**config.mk**
```make
export PLATFORM = ihp-sg13g2
export DESIGN_NAME = multi_material_update_engine
export DESIGN_NICKNAME = d
export VERILOG_FILES = /design/src/rtl/sand_pkg.sv /design/src/rtl/neighbour_addr_gen.sv /design/src/rtl/multi_material_update_engine.sv
export SDC_FILE = /design/constraint.sdc
export NUM_CORES = 1
export LEC_CHECK = 0
export BUFFER_PORTS_ARGS = -buffer_cell sg13g2_buf_2
export CAP_MARGIN = 20
export CORE_MARGIN = 20
export CORE_UTILIZATION = 60
export DETAILED_ROUTE_END_ITERATION = 12
export PLACE_DENSITY = 0.79
export SLEW_MARGIN = 5
export SYNTH_ARGS = -nofsm -noshare
export SYNTH_HDL_FRONTEND = slang
export SYNTH_SLANG_ARGS = --single-unit
```
**constraint.sdc**
```tcl
create_clock -name clk_i -period 5.2 [get_ports clk_i]
set_input_delay 0.52 -clock clk_i [delete_from_list [all_inputs] [get_ports clk_i]]
set_output_delay 0.52 -clock clk_i [all_outputs]
set_load 0.01 [all_outputs]
```
**src/rtl/sand_pkg.sv**
```systemverilog
// Shared material codes, FSM state encoding and sizing constants for the sand engine.
package sand_pkg;

    localparam int unsigned CELL_WIDTH_MIN = 2;
    // Candidate slots: 0 below, 1/2 lower diagonals, 3/4 same-row sides
    localparam int unsigned NUM_CAND       = 5;
    localparam int unsigned SAND_CAND      = 3;

    typedef enum logic [1:0] {
        EMPTY = 2'd0,
        SAND  = 2'd1,
        WATER = 2'd2,
        WALL  = 2'd3
    } material_e;

    typedef enum logic [3:0] {
        IDLE,
        BRUSH,
        RD_CELL,
        WAIT_CELL,
        RD_NBR,
        WAIT_NBR,
        WR_DST,
        WR_SRC,
        NEXT
    } state_e;

endpackage

```
**src/rtl/neighbour_addr_gen.sv**
```systemverilog
// Combinational candidate address and left/right edge validity for the current cell.
module neighbour_addr_gen
    import sand_pkg::*;
#(
    parameter int unsigned COLUMNS    = 640,
    parameter int unsigned ADDR_WIDTH = 19,
    parameter int unsigned XW         = 10,
    parameter int unsigned YW         = 9
) (
    input  logic [XW-1:0]         x_i,
    input  logic [YW-1:0]         y_i,
    input  logic                  parity_i,
    input  logic [2:0]            idx_i,
    output logic [ADDR_WIDTH-1:0] addr_c_o,
    output logic                  side_right_c_o,
    output logic [NUM_CAND-1:0]   valid_c_o
);

    logic left_ok;
    logic right_ok;
    logic left_first;
    int   dx;
    int   dy;

    // Even parity looks left first, odd parity right first; below is always in-grid
    always_comb begin
        left_ok    = (x_i != '0);
        right_ok   = (int'(x_i) < int'(COLUMNS) - 1);
        left_first = ~parity_i;

        valid_c_o[0] = 1'b1;
        valid_c_o[1] = left_first ? left_ok  : right_ok;
        valid_c_o[2] = left_first ? right_ok : left_ok;
        valid_c_o[3] = left_first ? left_ok  : right_ok;
        valid_c_o[4] = left_first ? right_ok : left_ok;

        dy = (idx_i < 3'd3) ? 1 : 0;
        case (idx_i)
            3'd1, 3'd3: dx = left_first ? -1 : 1;
            3'd2, 3'd4: dx = left_first ? 1 : -1;
            default:    dx = 0;
        endcase

        addr_c_o       = ADDR_WIDTH'((int'(y_i) + dy) * int'(COLUMNS) + int'(x_i) + dx);
        side_right_c_o = (idx_i >= 3'd3) && (dx == 1);
    end

endmodule

```
**src/rtl/multi_material_update_engine.sv**
```systemverilog
// Falling-sand frame engine: bottom-up cell scan with sand/water movement and a square brush.
module multi_material_update_engine
    import sand_pkg::*;
#(
    parameter int unsigned COLUMNS      = 640,
    parameter int unsigned ROWS         = 480,
    parameter int unsigned CELL_WIDTH   = 2,
    parameter int unsigned ADDR_WIDTH   = $clog2(COLUMNS * ROWS),
    parameter int unsigned BRUSH_RADIUS = 2
) (
    input  logic                       clk_i,
    input  logic                       reset_i,
    input  logic                       tick_i,
    input  logic                       draw_req_i,
    input  logic [$clog2(COLUMNS)-1:0] draw_x_i,
    input  logic [$clog2(ROWS)-1:0]    draw_y_i,
    input  logic [CELL_WIDTH-1:0]      draw_material_i,
    output logic [ADDR_WIDTH-1:0]      rd_addr_o,
    input  logic [CELL_WIDTH-1:0]      rd_data_i,
    output logic                       wr_en_o,
    output logic [ADDR_WIDTH-1:0]      wr_addr_o,
    output logic [CELL_WIDTH-1:0]      wr_data_o,
    output logic                       busy_o,
    output logic                       draw_busy_o,
    output logic                       frame_done_o,
    output logic                       overrun_o
);

    localparam int unsigned XW    = $clog2(COLUMNS);
    localparam int unsigned YW    = $clog2(ROWS);
    localparam int unsigned BSIDE = 2 * BRUSH_RADIUS + 1;
    localparam int unsigned BW    = (BSIDE > 1) ? $clog2(BSIDE) : 1;

    state_e                  state_q, state_d;
    logic [XW-1:0]           x_q, x_d, bcx_q, bcx_d;
    logic [YW-1:0]           y_q, y_d, bcy_q, bcy_d;
    logic [BW-1:0]           bx_q, bx_d, by_q, by_d;
    logic [CELL_WIDTH-1:0]   bmat_q, bmat_d;
    material_e               cell_q, cell_d;
    logic [2:0]              cand_q, cand_d;
    logic [ADDR_WIDTH-1:0]   tgt_addr_q, tgt_addr_d;
    logic                    side_right_q, side_right_d;
    logic                    skip_q, skip_d;
    logic                    parity_q, parity_d;
    logic [ADDR_WIDTH-1:0]   rd_addr_q, rd_addr_d, wr_addr_q, wr_addr_d;
    logic [CELL_WIDTH-1:0]   wr_data_q, wr_data_d;
    logic                    wr_en_q, wr_en_d, busy_q, busy_d, draw_busy_q, draw_busy_d;
    logic                    frame_done_q, frame_done_d, overrun_q, overrun_d;

    material_e               rd_mat_c, mat_sel_c;
    logic [2:0]              start_c, lim_c, nxt_idx_c;
    logic                    found_c, last_c, nbr_side_right_c;
    logic [NUM_CAND-1:0]     cand_valid_c;
    logic [ADDR_WIDTH-1:0]   nbr_addr_c;
    logic [XW-1:0]           nx_c, brush_cx_c;
    logic [YW-1:0]           ny_c, brush_cy_c;
    logic [CELL_WIDTH-1:0]   brush_mat_c;
    int                      xn, px, py;

    function automatic material_e decode(input logic [CELL_WIDTH-1:0] code);
        if (code > CELL_WIDTH'(3)) return WALL;
        return material_e'(code[1:0]);
    endfunction

    function automatic logic [ADDR_WIDTH-1:0] cell_addr(input logic [XW-1:0] x, input logic [YW-1:0] y);
        return ADDR_WIDTH'(int'(y) * int'(COLUMNS) + int'(x));
    endfunction

    assign rd_mat_c    = decode(rd_data_i);
    assign mat_sel_c   = (state_q == WAIT_CELL) ? rd_mat_c : cell_q;
    assign start_c     = (state_q == WAIT_CELL) ? 3'd0 : cand_q + 3'd1;
    assign lim_c       = (mat_sel_c == WATER) ? 3'(NUM_CAND) : 3'(SAND_CAND);
    assign brush_cx_c  = (state_q == IDLE) ? draw_x_i : bcx_q;
    assign brush_cy_c  = (state_q == IDLE) ? draw_y_i : bcy_q;
    assign brush_mat_c = (state_q == IDLE) ? draw_material_i : bmat_q;

    neighbour_addr_gen #(
        .COLUMNS    (COLUMNS),
        .ADDR_WIDTH (ADDR_WIDTH),
        .XW         (XW),
        .YW         (YW)
    ) u_nbr (
        .x_i            (x_q),
        .y_i            (y_q),
        .parity_i       (parity_q),
        .idx_i          (nxt_idx_c),
        .addr_c_o       (nbr_addr_c),
        .side_right_c_o (nbr_side_right_c),
        .valid_c_o      (cand_valid_c)
    );

    // First in-grid candidate at or after start_c for this material; no read for skipped slots
    always_comb begin
        found_c   = 1'b0;
        nxt_idx_c = 3'd0;
        for (int i = int'(NUM_CAND) - 1; i >= 0; i--) begin
            if (i >= int'(start_c) && i < int'(lim_c) && cand_valid_c[i]) begin
                found_c   = 1'b1;
                nxt_idx_c = 3'(i);
            end
        end
    end

    // Scan successor: step one column (two after a rightward water move), wrap to the row above
    always_comb begin
        xn     = int'(x_q) + (skip_q ? 2 : 1);
        last_c = 1'b0;
        if (xn >= int'(COLUMNS)) begin
            nx_c   = '0;
            ny_c   = y_q - YW'(1);
            last_c = (y_q == '0);
        end else begin
            nx_c   = XW'(xn);
            ny_c   = y_q;
        end
    end

    // Next-state and next-output logic; outputs are registered from the _d values
    always_comb begin
        state_d      = state_q;
        x_d          = x_q;
        y_d          = y_q;
        bcx_d        = bcx_q;
        bcy_d        = bcy_q;
        bx_d         = bx_q;
        by_d         = by_q;
        bmat_d       = bmat_q;
        cell_d       = cell_q;
        cand_d       = cand_q;
        tgt_addr_d   = tgt_addr_q;
        side_right_d = side_right_q;
        skip_d       = skip_q;
        parity_d     = parity_q;
        rd_addr_d    = rd_addr_q;
        wr_en_d      = 1'b0;
        wr_addr_d    = wr_addr_q;
        wr_data_d    = wr_data_q;
        frame_done_d = 1'b0;
        overrun_d    = overrun_q | (tick_i && (state_q != IDLE));
        px           = 0;
        py           = 0;

        case (state_q)
            IDLE: begin
                if (tick_i) begin
                    state_d   = RD_CELL;
                    x_d       = '0;
                    y_d       = YW'(ROWS - 1);
                    skip_d    = 1'b0;
                    rd_addr_d = cell_addr('0, YW'(ROWS - 1));
                end else if (draw_req_i) begin
                    state_d = BRUSH;
                    bx_d    = '0;
                    by_d    = '0;
                    bcx_d   = draw_x_i;
                    bcy_d   = draw_y_i;
                    bmat_d  = draw_material_i;
                end
            end
            BRUSH: begin
                if (bx_q == BW'(BSIDE - 1)) begin
                    bx_d = '0;
                    if (by_q == BW'(BSIDE - 1)) state_d = IDLE;
                    else                        by_d    = by_q + BW'(1);
                end else begin
                    bx_d = bx_q + BW'(1);
                end
            end
            RD_CELL: state_d = WAIT_CELL;
            WAIT_CELL: begin
                cell_d = rd_mat_c;
                if ((y_q != YW'(ROWS - 1)) && (rd_mat_c == SAND || rd_mat_c == WATER) && found_c) begin
                    state_d      = RD_NBR;
                    cand_d       = nxt_idx_c;
                    rd_addr_d    = nbr_addr_c;
                    tgt_addr_d   = nbr_addr_c;
                    side_right_d = nbr_side_right_c;
                end else begin
                    state_d = NEXT;
                end
            end
            RD_NBR: state_d = WAIT_NBR;
            WAIT_NBR: begin
                if (rd_data_i == '0) begin
                    state_d   = WR_DST;
                    wr_en_d   = 1'b1;
                    wr_addr_d = tgt_addr_q;
                    wr_data_d = CELL_WIDTH'(cell_q);
                    skip_d    = side_right_q && (cell_q == WATER);
                end else if (found_c) begin
                    state_d      = RD_NBR;
                    cand_d       = nxt_idx_c;
                    rd_addr_d    = nbr_addr_c;
                    tgt_addr_d   = nbr_addr_c;
                    side_right_d = nbr_side_right_c;
                end else begin
                    state_d = NEXT;
                end
            end
            WR_DST: begin
                state_d   = WR_SRC;
                wr_en_d   = 1'b1;
                wr_addr_d = cell_addr(x_q, y_q);
                wr_data_d = '0;
            end
            WR_SRC: state_d = NEXT;
            NEXT: begin
                skip_d = 1'b0;
                if (last_c) begin
                    state_d      = IDLE;
                    frame_done_d = 1'b1;
                    parity_d     = ~parity_q;
                end else begin
                    state_d   = RD_CELL;
                    x_d       = nx_c;
                    y_d       = ny_c;
                    rd_addr_d = cell_addr(nx_c, ny_c);
                end
            end
            default: state_d = IDLE;
        endcase

        if (state_d == BRUSH) begin
            px = int'(brush_cx_c) + int'(bx_d) - int'(BRUSH_RADIUS);
            py = int'(brush_cy_c) + int'(by_d) - int'(BRUSH_RADIUS);
            if (px >= 0 && px < int'(COLUMNS) && py >= 0 && py < int'(ROWS)) begin
                wr_en_d   = 1'b1;
                wr_addr_d = ADDR_WIDTH'(py * int'(COLUMNS) + px);
                wr_data_d = brush_mat_c;
            end
        end

        busy_d      = (state_d != IDLE) && (state_d != BRUSH);
        draw_busy_d = (state_d == BRUSH);
    end

    // State, datapath and output registers with synchronous reset
    always_ff @(posedge clk_i) begin
        if (reset_i) begin
            state_q      <= IDLE;
            x_q          <= '0;
            y_q          <= '0;
            bcx_q        <= '0;
            bcy_q        <= '0;
            bx_q         <= '0;
            by_q         <= '0;
            bmat_q       <= '0;
            cell_q       <= EMPTY;
            cand_q       <= '0;
            tgt_addr_q   <= '0;
            side_right_q <= 1'b0;
            skip_q       <= 1'b0;
            parity_q     <= 1'b0;
            rd_addr_q    <= '0;
            wr_en_q      <= 1'b0;
            wr_addr_q    <= '0;
            wr_data_q    <= '0;
            busy_q       <= 1'b0;
            draw_busy_q  <= 1'b0;
            frame_done_q <= 1'b0;
            overrun_q    <= 1'b0;
        end else begin
            state_q      <= state_d;
            x_q          <= x_d;
            y_q          <= y_d;
            bcx_q        <= bcx_d;
            bcy_q        <= bcy_d;
            bx_q         <= bx_d;
            by_q         <= by_d;
            bmat_q       <= bmat_d;
            cell_q       <= cell_d;
            cand_q       <= cand_d;
            tgt_addr_q   <= tgt_addr_d;
            side_right_q <= side_right_d;
            skip_q       <= skip_d;
            parity_q     <= parity_d;
            rd_addr_q    <= rd_addr_d;
            wr_en_q      <= wr_en_d;
            wr_addr_q    <= wr_addr_d;
            wr_data_q    <= wr_data_d;
            busy_q       <= busy_d;
            draw_busy_q  <= draw_busy_d;
            frame_done_q <= frame_done_d;
            overrun_q    <= overrun_d;
        end
    end

    assign rd_addr_o    = rd_addr_q;
    assign wr_en_o      = wr_en_q;
    assign wr_addr_o    = wr_addr_q;
    assign wr_data_o    = wr_data_q;
    assign busy_o       = busy_q;
    assign draw_busy_o  = draw_busy_q;
    assign frame_done_o = frame_done_q;
    assign overrun_o    = overrun_q;

endmodule

```
==> results of run 1 <==
[layout make-up]
cell class              count  area share
tie cells                 122      0.0332
clock inverters             6     0.00123
inverters                  48     0.00987
flip-flops and latches    122       0.224
repair buffers            250      0.0729
clock buffers              49      0.0564
multi-input cells        1613       0.602
[registers in the layout (all words and copies together) (netlist names), 2 cells and up]
register and flops:
bcx_q 10, bcy_q 9, bmat_q 2, bx_q 3
by_q 3, cand_q 3, cell_q 2, rd_addr_o 19
state_q 4, tgt_addr_q 19, wr_addr_o 19, wr_data_o 2
x_q 10, y_q 9
[worst min-delay path by stage]
stage,start,to,slack [ns],cells past startpoint
after floorplan,tgt_addr_q[16],tgt_addr_q[16],0.27,2
after global placement,overrun_o,overrun_o,0.28,2
after detailed placement,overrun_o,overrun_o,0.28,2
after CTS,overrun_o,overrun_o,0.29,2
after global routing,draw_material_i[1],bmat_q[1],0.29,3
final,rd_addr_o[13],rd_addr_o[13],0.29,2
[critical path, stage by stage (launching register included)]
cell	delay, ns
sg13g2_dfrbpq_1	0.18
sg13g2_buf_1	0.14
sg13g2_or4_1	0.32
sg13g2_buf_1	0.21
sg13g2_buf_1	0.19
sg13g2_mux2_1	0.18
sg13g2_buf_1	0.17
sg13g2_o21ai_1	0.10
sg13g2_a221oi_1	0.46
sg13g2_or4_1	0.23
sg13g2_nand4_1	0.32
sg13g2_nand2_1	0.11
sg13g2_nand2_1	0.13
sg13g2_nor4_1	0.33
sg13g2_or4_1	0.25
sg13g2_buf_1	0.16
sg13g2_inv_2	0.05
sg13g2_buf_1	0.16
sg13g2_a221oi_1	0.14
sg13g2_a221oi_1	0.11
[per-stage QoR]
stage          utilization  cell area [um2]  hold slack (ns)
6_report             0.671            26700            0.286
5_1_grt              0.671            26700            0.291
4_1_cts              0.671            26700            0.285
3_5_place_dp         0.632            25100            0.275
3_3_place_gp         0.632            25100            0.278
2_1_floorplan            -            25500            0.273
[cells by family (layout without fill, tap and decap cells)]
kind of cell    Yosys count  in the layout  share of synthesized area
xor+xnor                136            136                     0.0802
buf+inv                 325            353                      0.105
flops                   122            122                      0.243
other cells               1            122                   0.000295
compound gates          555            555                      0.232
mux                      43             43                     0.0317
simple gates            879            879                      0.308
[cell usage after synthesis, types with 28 or more instances]
library cell and count:
sg13g2_buf_1 209, sg13g2_nor2_1 220, sg13g2_dfrbpq_1 122, sg13g2_nor3_1 73, sg13g2_and2_1 47, sg13g2_a22oi_1 71
sg13g2_a221oi_1 79, sg13g2_nand4_1 28, sg13g2_nor4_1 32, sg13g2_nand3_1 67, sg13g2_xnor2_1 110, sg13g2_a21oi_1 210
sg13g2_buf_2 43, sg13g2_mux2_1 43, sg13g2_a21o_1 32, sg13g2_inv_1 47, sg13g2_o21ai_1 162, sg13g2_nand2_1 263
[routing by layer]
layer,vias to the layer above,GRT usage,wire length (um)
Metal1,7390,-,-
Metal2,6998,0.315,27500
Metal3,884,0.219,27600
Metal4,30,0.0109,5490
Metal5,-,0.000531,216
[power by group]
| group | internal (W) | total [W] | switching (W) |
|---|---|---|---|
| logic | 0.000571 | 0.00152 | 0.000946 |
| clock network | 0.000915 | 0.00132 | 0.000408 |
| registers | 0.00141 | 0.00146 | 0.0000508 |
| total | 0.00289 | 0.00430 | 0.00141 |
==> metrics.csv, run 1 <==
stage,metric,value,unit
outcome,run_status,finished with violations,
outcome,violations,fanout limit,
cts,cts-resized-gates,0,
routing,drt_first_iter_violations,1289,
grt,grt_pass1_wl,94000,um
timing,worst_clock_skew,0.0118,ns
logic_synthesis,postSynthRegisterBits,122,
logic_synthesis,netlist_area,24600,um2
power,vdd.ir_drop.worst,3.47,mV
routing,dr.pass1.iters,7,
cts,tritoncts.num_buffers,49,
logic_synthesis,synth_flop_cell,sg13g2_dfrbpq_1,
final_layout,n_fill_cell,2143,
power,total_leakage_power,933,nW
timing,fmax,245,MHz
cts,cts.repair_timing.setup_buffer_count,0,
logic_synthesis,synth.largest_area_cell,sg13g2_dfrbpq_1,
timing,hold_violations,0,
routing,antenna_left,0,
floorplanning,floorplan.initialDensity,0.620,
grt,grt_usage,0.134,
worst_setup_path,crit-reg2reg-capture,wr_addr_o[16],
final_layout,multi_input_comb_area,16000,um2
worst_setup_path,setup.worst_path.end,wr_addr_o[16],
floorplanning,die-area,58800,um2
final_layout,mostFrequentLayoutCell,sg13g2_nand2_1,
final_layout,syn_to_final_growth,8.30,%
placed_design,gp_congestion,0.559,
logic_synthesis,synthDominantCellAreaShare,0.243,
grt,grt_overflow_total,0,
routing,avgRoutedWirePerCell,27.5,um
grt,first_global_vias,14200,
placed_design,dp.final_hpwl,48400,um
routing,detailroute.via_count,15300,
grt,grt_max_degree,17,
routing,viasPerCell,6.92,
grt,antenna_found_initial,0,
final_layout,layout-drive-gt1-share,0.0606,
power,power_density,161,nW/um2
placed_design,place.port_buffers,71,
floorplanning,well_tap_count,0,
timing,post-route-period-util,0.785,
worst_setup_path,cp-end-kind,register,
routing,totalWireLength,60700,um
logic_synthesis,synth_cell_type_count,36,
floorplanning,ios,72,
final_layout,sequential_standard_cell_area,5980,um2
logic_synthesis,yosys-top-cells-area,"sg13g2_dfrbpq_1, sg13g2_nand2_1, sg13g2_a21oi_1",
worst_setup_path,rr_startpoint,state_q[0],
timing,layout_min_cycle_time,4.08,ns
worst_setup_path,cp.required,5.43,ns
worst_setup_path,worst-r2r-setup-slack,1.12,ns
cts,insertion_delay,0.37,ns
timing,setup_viol,0,
worst_setup_path,worstPathArrival,4.32,ns
timing,setup_repair_after_global_routing_missed_its_margin,false,
worst_setup_path,startpoint_types,register,
cts,tritoncts,built,
final_layout,nNetsFinal,2233,
routing,drt_drc_violations_left,0,
cts,post_cts_hold_buffer_count,0,
worst_setup_path,worst-r2r-cell-count,19,
placed_design,place_ws,1.27,ns
power,power.total,0.00430,W
timing,pins_over_their_fanout_limit,1,
final_layout,antennaDiodeCount,0,
timing,slew-limit-headroom,0.763,
min_path,hold_path.class,reg -> reg,
timing,tightest_slew,0.594,ns
cts,clock_tree.root_cell,sg13g2_buf_8,
logic_synthesis,synth.yosys.warnings,1,
cts,cts_max_path_buffers,3,
logic_synthesis,postSynthAreaPerCell,11.9,um2
floorplanning,core_ar,39700,um2
timing,postLayoutSetupSlackWorst,1.12,ns
cts,cts.clk_slew.worst_paths,0.03,ns
final_layout,final_cells,2210,
timing,timing_max_transition_violations_final,0,
floorplanning,dieWidth,243,um
job,maxCapViolations,0,
worst_setup_path,setup.worst_path.class,reg -> reg,
cts,cts-htree-levels,5,
logic_synthesis,post_synth_inst_count,2061,
logic_synthesis,ys_seq_area_frac,0.243,
cts,tritoncts_num_sinks,122,
floorplanning,fp.dieH,243,um
floorplanning,std_cell_rows,52,
worst_setup_path,worstPathMaxFanout,8,
final_layout,top_library_cells_by_usage_in_the_layout_fill_and_taps_aside,"sg13g2_nand2_1, sg13g2_nor2_1, sg13g2_a21oi_1",
timing,setup-tns-final,0,ns
placed_design,place_inst,2155,
worst_setup_path,crit_path_start,state_q[0],
(Power assumes the default switching activity.)
==> run 2, diff against run 1 <==
Settings changed: ABC_AREA set to 1, CORE_UTILIZATION 60 to 57, PLACE_DENSITY 0.79 to 0.8.
Clock period 5.2 ns to 3.66 ns, I/O delays scaled along.
==> run 2 against run 1 <==
Effect of this change: the flow still finishes with violations (fanout limit); worst setup slack got worse by 0.78 ns; utilization is 1.8 points higher; clock skew fell by 0.0041 ns; cell area is 20% lower; sequential cell count unchanged; via count is 34% lower; sequential share of layout area rose by 5.4 points; non-clock buffer count down 99; synthesized cell count fell by 27%; critical endpoint is now rd_addr_o[18].
==> metrics.csv, run 2 <==
stage,metric,value,unit,change
outcome,run_status,finished with violations,,
outcome,violations,fanout limit,,
cts,tritoncts,built,,
routing,totalWireLength,38300,um,-37%
final_layout,top_library_cells_by_usage_in_the_layout_fill_and_taps_aside,"sg13g2_nand2_1, sg13g2_inv_1, sg13g2_nor2_1",,
grt,grt_overflow_total,0,,unchanged
worst_setup_path,setup.worst_path.class,reg -> reg,,
final_layout,multi_input_comb_area,10800,um2,-33%
grt,grt_usage,0.105,,-0.0285
grt,global_route.usage.metal3,0.165,,-0.0538
floorplanning,well_tap_count,0,,unchanged
job,maxCapViolations,0,,unchanged
worst_setup_path,cpLargestDelayFamily,simple AND/OR/NAND/NOR gates,,
min_path,hold_path.class,in -> reg,,
worst_setup_path,cp.buffers_inverters,1,,-6
timing,pins_over_their_fanout_limit,1,,unchanged
worst_setup_path,worst-r2r-setup-slack,0.34,ns,-0.78 ns
floorplanning,die-area,48200,um2,-18%
power,power_frac_seq,0.254,,-0.085
power,power_switching_share,0.401,,+0.0746
routing,antenna_left,0,,unchanged
timing,slew-limit-headroom,0.827,,+0.0633
logic_synthesis,synth_cell_type_count,33,,-8.3%
final_layout,nNetsFinal,1794,,-20%
grt,first_global_vias,9957,,-30%
timing,timing_max_transition_violations_final,0,,unchanged
grt,grt_pass1_wl,60700,um,-35%
worst_setup_path,critPathMostFrequentCell,sg13g2_nand2_2,,
grt,grt_max_degree,17,,unchanged
cts,tritoncts.num_buffers,49,,unchanged
cts,cts_max_path_buffers,3,,unchanged
power,internal_cell_power,0.00550,W,+90%
logic_synthesis,synth_commonest_cells,"sg13g2_nand2_1, sg13g2_inv_1, sg13g2_nor2_1",,
floorplanning,dieWidth,220,um,-9.5%
power,total_leakage_power,721,nW,-23%
cts,tritoncts_num_sinks,122,,unchanged
worst_setup_path,worstPathMaxFanout,5,,-3
floorplanning,ios,72,,unchanged
final_layout,syn_to_final_growth,16.7,%,
power,power_switching,0.00369,W,+160%
grt,gr-usage-metal4,0.00531,,-0.00559
cts,clock_tree.root_cell,sg13g2_buf_8,,
timing,tightest_slew,0.435,ns,-0.159 ns
floorplanning,std_cell_rows,46,,-12%
power,pwr-share-comb,0.547,,+0.194
routing,dr.pass1.iters,5,,-2
logic_synthesis,synth.largest_area_cell,sg13g2_dfrbpq_1,,
cts,cts.clk_slew.worst_paths,0.02,ns,about the same
final_layout,antennaDiodeCount,0,,unchanged
timing,setup_viol,0,,unchanged
placed_design,place_ws,0.207,ns,-1.06 ns
grt,antenna_found_initial,0,,unchanged
logic_synthesis,synth_flop_cell,sg13g2_dfrbpq_1,,
timing,hold_violations,0,,unchanged
logic_synthesis,yosys-top-cells-area,"sg13g2_dfrbpq_1, sg13g2_nand2_1, sg13g2_xnor2_1",,
power,power_density,428,nW/um2,+170%
routing,viasPerCell,5.72,,-17%
routing,drt_first_iter_violations,554,,-57%
placed_design,place.port_buffers,71,,unchanged
timing,fmax,301,MHz,+23%
worst_setup_path,critical-path-max-stage-delay,0.21,ns,-0.25 ns
timing,setup_repair_after_global_routing_missed_its_margin,false,,
final_layout,layout-drive-gt1-share,0.133,,+0.0721
worst_setup_path,cp-end-kind,register,,
power,clkPwrFrac,0.199,,-0.109
logic_synthesis,synthDominantCellAreaShare,0.325,,+0.0822
routing,detailroute.via_count,10100,,-34%
worst_setup_path,critical-path-slowest-cell,sg13g2_dfrbpq_1,,
placed_design,dp.final_hpwl,30500,um,-37%
placed_design,gp_congestion,0.520,,-6.9%
grt,groute.layer.metal2.usage,0.261,,-0.0539
logic_synthesis,netlist_area,18400,um2,-25%
worst_setup_path,startpoint_types,register,,
worst_setup_path,worstPathArrival,3.57,ns,-0.75 ns
timing,worst_clock_skew,0.00772,ns,-0.00411 ns
timing,post-route-period-util,0.908,,+0.123
routing,drt_drc_violations_left,0,,unchanged
floorplanning,fp.dieH,220,um,-9.5%
timing,postLayoutSetupSlackWorst,0.336,ns,-0.780 ns
logic_synthesis,postSynthAreaPerCell,12.2,um2,+1.8%
final_layout,mostFrequentLayoutCell,sg13g2_nand2_1,,
timing,layout_min_cycle_time,3.32,ns,-0.760 ns
worst_setup_path,cp.required,3.91,ns,-1.52 ns
cts,post_cts_hold_buffer_count,0,,unchanged
floorplanning,core_ar,31100,um2,-22%
timing,setup-tns-final,0,ns,unchanged
logic_synthesis,postSynthRegisterBits,122,,unchanged
floorplanning,floorplan.initialDensity,0.591,,-0.0291
logic_synthesis,ys_seq_area_frac,0.325,,+0.0822
logic_synthesis,post_synth_inst_count,1512,,-27%
routing,avgRoutedWirePerCell,21.6,um,-21%
cts,insertion_delay,0.37,ns,about the same
logic_synthesis,synth.yosys.warnings,1,,unchanged
final_layout,n_fill_cell,1593,,-26%
cts,cts-htree-levels,5,,unchanged
grt,globalRoute.busiestLayer,Metal2,,
final_layout,sequential_standard_cell_area,5980,um2,unchanged
logic_synthesis,synth_most_common_cell,sg13g2_nand2_1,,
power,vdd.ir_drop.worst,17.0,mV,+390%
power,power.total,0.00918,W,+110%
-- run 2: cell count changes in the layout (fill, tap and decap cells not counted), moves of 25 or more --
cell             change
sg13g2_a21oi_1      -74
sg13g2_nor3_1       -41
sg13g2_mux2_1       -43
sg13g2_a22oi_1      -65
sg13g2_o21ai_1      -38
sg13g2_nand2_2      +57
sg13g2_nor2_1       -55
sg13g2_inv_1       +124
sg13g2_buf_1       -107
sg13g2_a221oi_1     -51
sg13g2_nor4_1       -28
sg13g2_and3_1       -25
sg13g2_and2_1       -36
-- run 2: cell type report --
cell class	count	area share
Multi-Input combinational cell	1138	0.503
Tie cell	122	0.0413
Clock buffer	49	0.0701
Sequential cell	122	0.279
Timing Repair Buffer	151	0.0578
Clock inverter	6	0.00152
Inverter	183	0.0476
-- run 2: repair_timing --
item | CTS | global route
setup endpoints to repair | 0 | 18
gates resized for setup | 0 | 5
setup buffers | 0 | 12
-- run 2: per-layer routing --
metal	wire length, um	vias to the layer above
Metal3	16300	303
Metal5	23	-
Metal2	20000	4477
Metal4	2070	5
Metal1	-	5347
-- run 2: power by group through the flow --
stage / Combinational (W) / Sequential, W / Clock, W
final: 0.00502 / 0.00233 / 0.00183
after global routing: 0.00560 / 0.00235 / 0.00191
after CTS: 0.00499 / 0.00233 / 0.00184
after detailed placement: 0.00492 / 0.00235 / 0
after global placement: 0.00481 / 0.00234 / 0
after floorplan: 0.00400 / 0.00232 / 0
-- run 2: worst paths after layout --
kind                      start            end  cells after the start
min          draw_material_i[1]      bmat_q[1]                      3
max                  state_q[2]  rd_addr_o[18]                     35
max reg2reg          state_q[2]  rd_addr_o[18]                     35
min reg2reg            bcx_q[1]       bcx_q[1]                      2
-- run 2: cell families (layout without fill, tap and decap cells) --
kind of cell / after synthesis / count (layout) / synth area share
buf+inv: 251 / 389 / 0.0883
compound gates: 314 / 314 / 0.168
other cells: 1 / 122 / 0.000395
flops: 122 / 122 / 0.325
simple gates: 689 / 689 / 0.311
xor+xnor: 135 / 135 / 0.107
-- run 2: through the flow --
step | cell area [um2] | utilization | cells | hold slack, ns
floorplan | 19300 | - | 1633 | 0.270
global placement | 19800 | 0.636 | 1704 | 0.279
detailed placement | 19800 | 0.636 | 1704 | 0.283
CTS | 21300 | 0.686 | 1759 | 0.172
global route | 21500 | 0.689 | 1771 | 0.176
finish | 21500 | 0.689 | 1771 | 0.195
-- run 2: worst register-to-register path: cells and delay by family, from the launching register on --
| family | cells | stage delay, ns |
|---|---|---|
| and+or+nand+nor | 27 | 2.13 |
| DFF | 1 | 0.21 |
| buffers and inverters | 1 | 0.05 |
| AOI/OAI and AO/OA | 6 | 0.68 |
| xor gates and xnor gates | 1 | 0.14 |
==> run 3, diff against run 2 <==
Settings changed: CORE_ASPECT_RATIO set to 1.75, CORE_UTILIZATION 57 to 60.
Clock period 3.66 ns to 3.8 ns, I/O delays scaled along.
==> run 3 against run 2 <==
Effect of this change: the run still ends with fanout limit unresolved; largest cell class unchanged; clock skew down 0.0014 ns; critical path depth down 2; cell area down 0.58%; combinational power down 5.0%; global-route usage up 0.84 points; sequential power down 4%.
==> metrics.csv, run 3 (synthesis results as in run 2) <==
stage,metric,value,unit,change
final_layout,n_fill_cell,1562,,-1.9%
power,power_switching,0.00352,W,-4.6%
cts,tritoncts.num_buffers,49,,unchanged
floorplanning,well_tap_count,0,,unchanged
power,power_density,412,nW/um2,-3.8%
floorplanning,floorplan.initialDensity,0.614,,+0.0235
routing,detailroute.via_count,10200,,+1.1%
worst_setup_path,startpoint_types,register,,
floorplanning,std_cell_rows,60,,+30%
floorplanning,ios,72,,unchanged
worst_setup_path,worstPathMaxFanout,7,,+2
power,power_switching_share,0.401,,-0.000868
routing,detailroute.wirelength.metal4,2890,um,+40%
placed_design,dp.final_hpwl,31000,um,+1.7%
routing,totalWireLength,38500,um,+0.58%
placed_design,gp_congestion,0.505,,-3.0%
power,clkPwrFrac,0.202,,+0.003
timing,timing_max_transition_violations_final,0,,unchanged
cts,tritoncts_num_sinks,122,,unchanged
timing,setup-tns-final,0,ns,unchanged
routing,viasPerCell,5.83,,+1.9%
final_layout,sequential_standard_cell_area,5980,um2,unchanged
placed_design,place.port_buffers,71,,unchanged
cts,tritoncts,built,,
grt,antenna_found_initial,0,,unchanged
min_path,hold_path.class,in -> reg,,
grt,grt_usage,0.114,,+0.00840
grt,grt_max_degree,17,,unchanged
final_layout,nNetsFinal,1781,,-0.72%
worst_setup_path,critPathMostFrequentCell,sg13g2_nand2_2,,
final_layout,mostFrequentLayoutCell,sg13g2_nand2_1,,
power,total_leakage_power,641,nW,-11%
timing,tightest_slew,0.458,ns,+0.0233 ns
final_layout,multi_input_comb_area,10800,um2,-0.13%
floorplanning,dieWidth,172,um,-22%
grt,first_global_vias,9549,,-4.1%
timing,post-route-period-util,0.910,,+0.00200
timing,fmax,289,MHz,-3.9%
outcome,run_status,finished with violations,,
routing,dr.pass1.iters,4,,-1
timing,pins_over_their_fanout_limit,1,,unchanged
grt,grt_pass1_wl,61400,um,+1.1%
timing,setup_viol,0,,unchanged
cts,cts_max_path_buffers,3,,unchanged
cts,insertion_delay,0.37,ns,about the same
final_layout,antennaDiodeCount,0,,unchanged
timing,hold_violations,0,,unchanged
final_layout,utilization_after_layout,0.712,,+0.0234
timing,slew-limit-headroom,0.817,,-0.00930
job,maxCapViolations,0,,unchanged
final_layout,top_library_cells_by_usage_in_the_layout_fill_and_taps_aside,"sg13g2_nand2_1, sg13g2_inv_1, sg13g2_nor2_1",,
cts,cts.clk_slew.worst_paths,0.03,ns,about the same
cts,clock_tree.root_cell,sg13g2_buf_8,,
routing,drt_first_iter_violations,683,,+23%
floorplanning,die-area,46800,um2,-3.0%
final_layout,layout-drive-gt1-share,0.127,,-0.00584
floorplanning,fp.dieH,272,um,+24%
timing,layout_min_cycle_time,3.46,ns,+0.135 ns
outcome,violations,fanout limit,,
timing,worst_clock_skew,0.00633,ns,-0.00138 ns
power,internal_cell_power,0.00526,W,-4.2%
routing,avgRoutedWirePerCell,21.9,um,+1.3%
worst_setup_path,cp-end-kind,register,,
floorplanning,core_ar,29900,um2,-3.8%
worst_setup_path,worstPathArrival,3.70,ns,+0.13 ns
timing,setup_repair_after_global_routing_missed_its_margin,false,,
worst_setup_path,setup.worst_path.class,reg -> reg,,
power,vdd.ir_drop.worst,10.0,mV,-41%
power,pwr-share-comb,0.543,,-0.004
worst_setup_path,cp.required,4.04,ns,+0.13 ns
worst_setup_path,critical-path-slowest-cell,sg13g2_dfrbpq_1,,
routing,drt_drc_violations_left,0,,unchanged
routing,antenna_left,0,,unchanged
power,power_frac_seq,0.256,,+0.002
cts,cts-htree-levels,5,,unchanged
final_layout,syn_to_final_growth,16.0,%,
worst_setup_path,critical-path-max-stage-delay,0.26,ns,+0.05 ns
routing,wl_metal2,22500,um,+13%
routing,detailroute.wirelength.metal3,13100,um,-19%
grt,grt_overflow_total,0,,unchanged
run 3: cell count changes in the layout (fill, tap and decap cells not counted), sizes merged:
cell	previous run	this run
buf	200	187
run 3: cell type report:
cell class	count	share of cell area
Multi-Input combinational cell	1138	0.505
Sequential cell	122	0.280
Clock buffer	49	0.0705
Timing Repair Buffer	138	0.0530
Inverter	183	0.0479
Tie cell	122	0.0415
Clock inverter	6	0.00153
run 3: what timing repair did:
action                                  CTS  global route
setup buffers                             0             0
hold buffers                              0             0
gates resized for setup                   0             1
endpoints found under the setup margin    0             1
run 3: through the flow:
stage | total power, W | cells | worst slack (ns) | hold slack [ns] | area [um2]
floorplan | 0.00608 | 1633 | 0.890 | 0.270 | 19300
global placement | 0.00685 | 1703 | 0.457 | 0.272 | 19800
detailed placement | 0.00696 | 1703 | 0.376 | 0.276 | 19800
CTS | 0.00877 | 1758 | 0.375 | 0.170 | 21300
global route | 0.00945 | 1758 | 0.00529 | 0.182 | 21300
finish | 0.00878 | 1758 | 0.341 | 0.203 | 21300
run 3: final timing paths:
kind / endpoint / from / cells past startpoint / slack [ns]
setup reg to reg: rd_addr_o[18] / x_q[9] / 33 / 0.34
setup / recovery: rd_addr_o[18] / x_q[9] / 33 / 0.34
hold / removal: bmat_q[1] / draw_material_i[1] / 3 / 0.20
hold reg to reg: overrun_o / overrun_o / 2 / 0.28
run 3: power by group through the flow:
stage	clock [W]	combinational (W)	sequential (W)
final	0.00177	0.00477	0.00224
after global routing	0.00185	0.00533	0.00226
after CTS	0.00178	0.00475	0.00225
after detailed placement	0	0.00470	0.00226
after global placement	0	0.00460	0.00225
after floorplan	0	0.00385	0.00223
run 3: critical path: cells and delay by family, from the launching register on:
family                 cells  cell delay [ns]
AO/OA/AOI/OAI              3             0.25
XOR/XNOR                   2             0.24
buffers and inverters      2             0.16
flip-flops                 1             0.26
AND/OR/NAND/NOR           26             2.42
run 3: per-layer routing:
layer / vias up / share of wire / GRT usage
Metal3: 431 / 0.34 / 0.139
Metal5: - / 0.00073 / 0
Metal2: 4486 / 0.58 / 0.331
Metal1: 5325 / - / -
Metal4: 2 / 0.075 / 0.00508
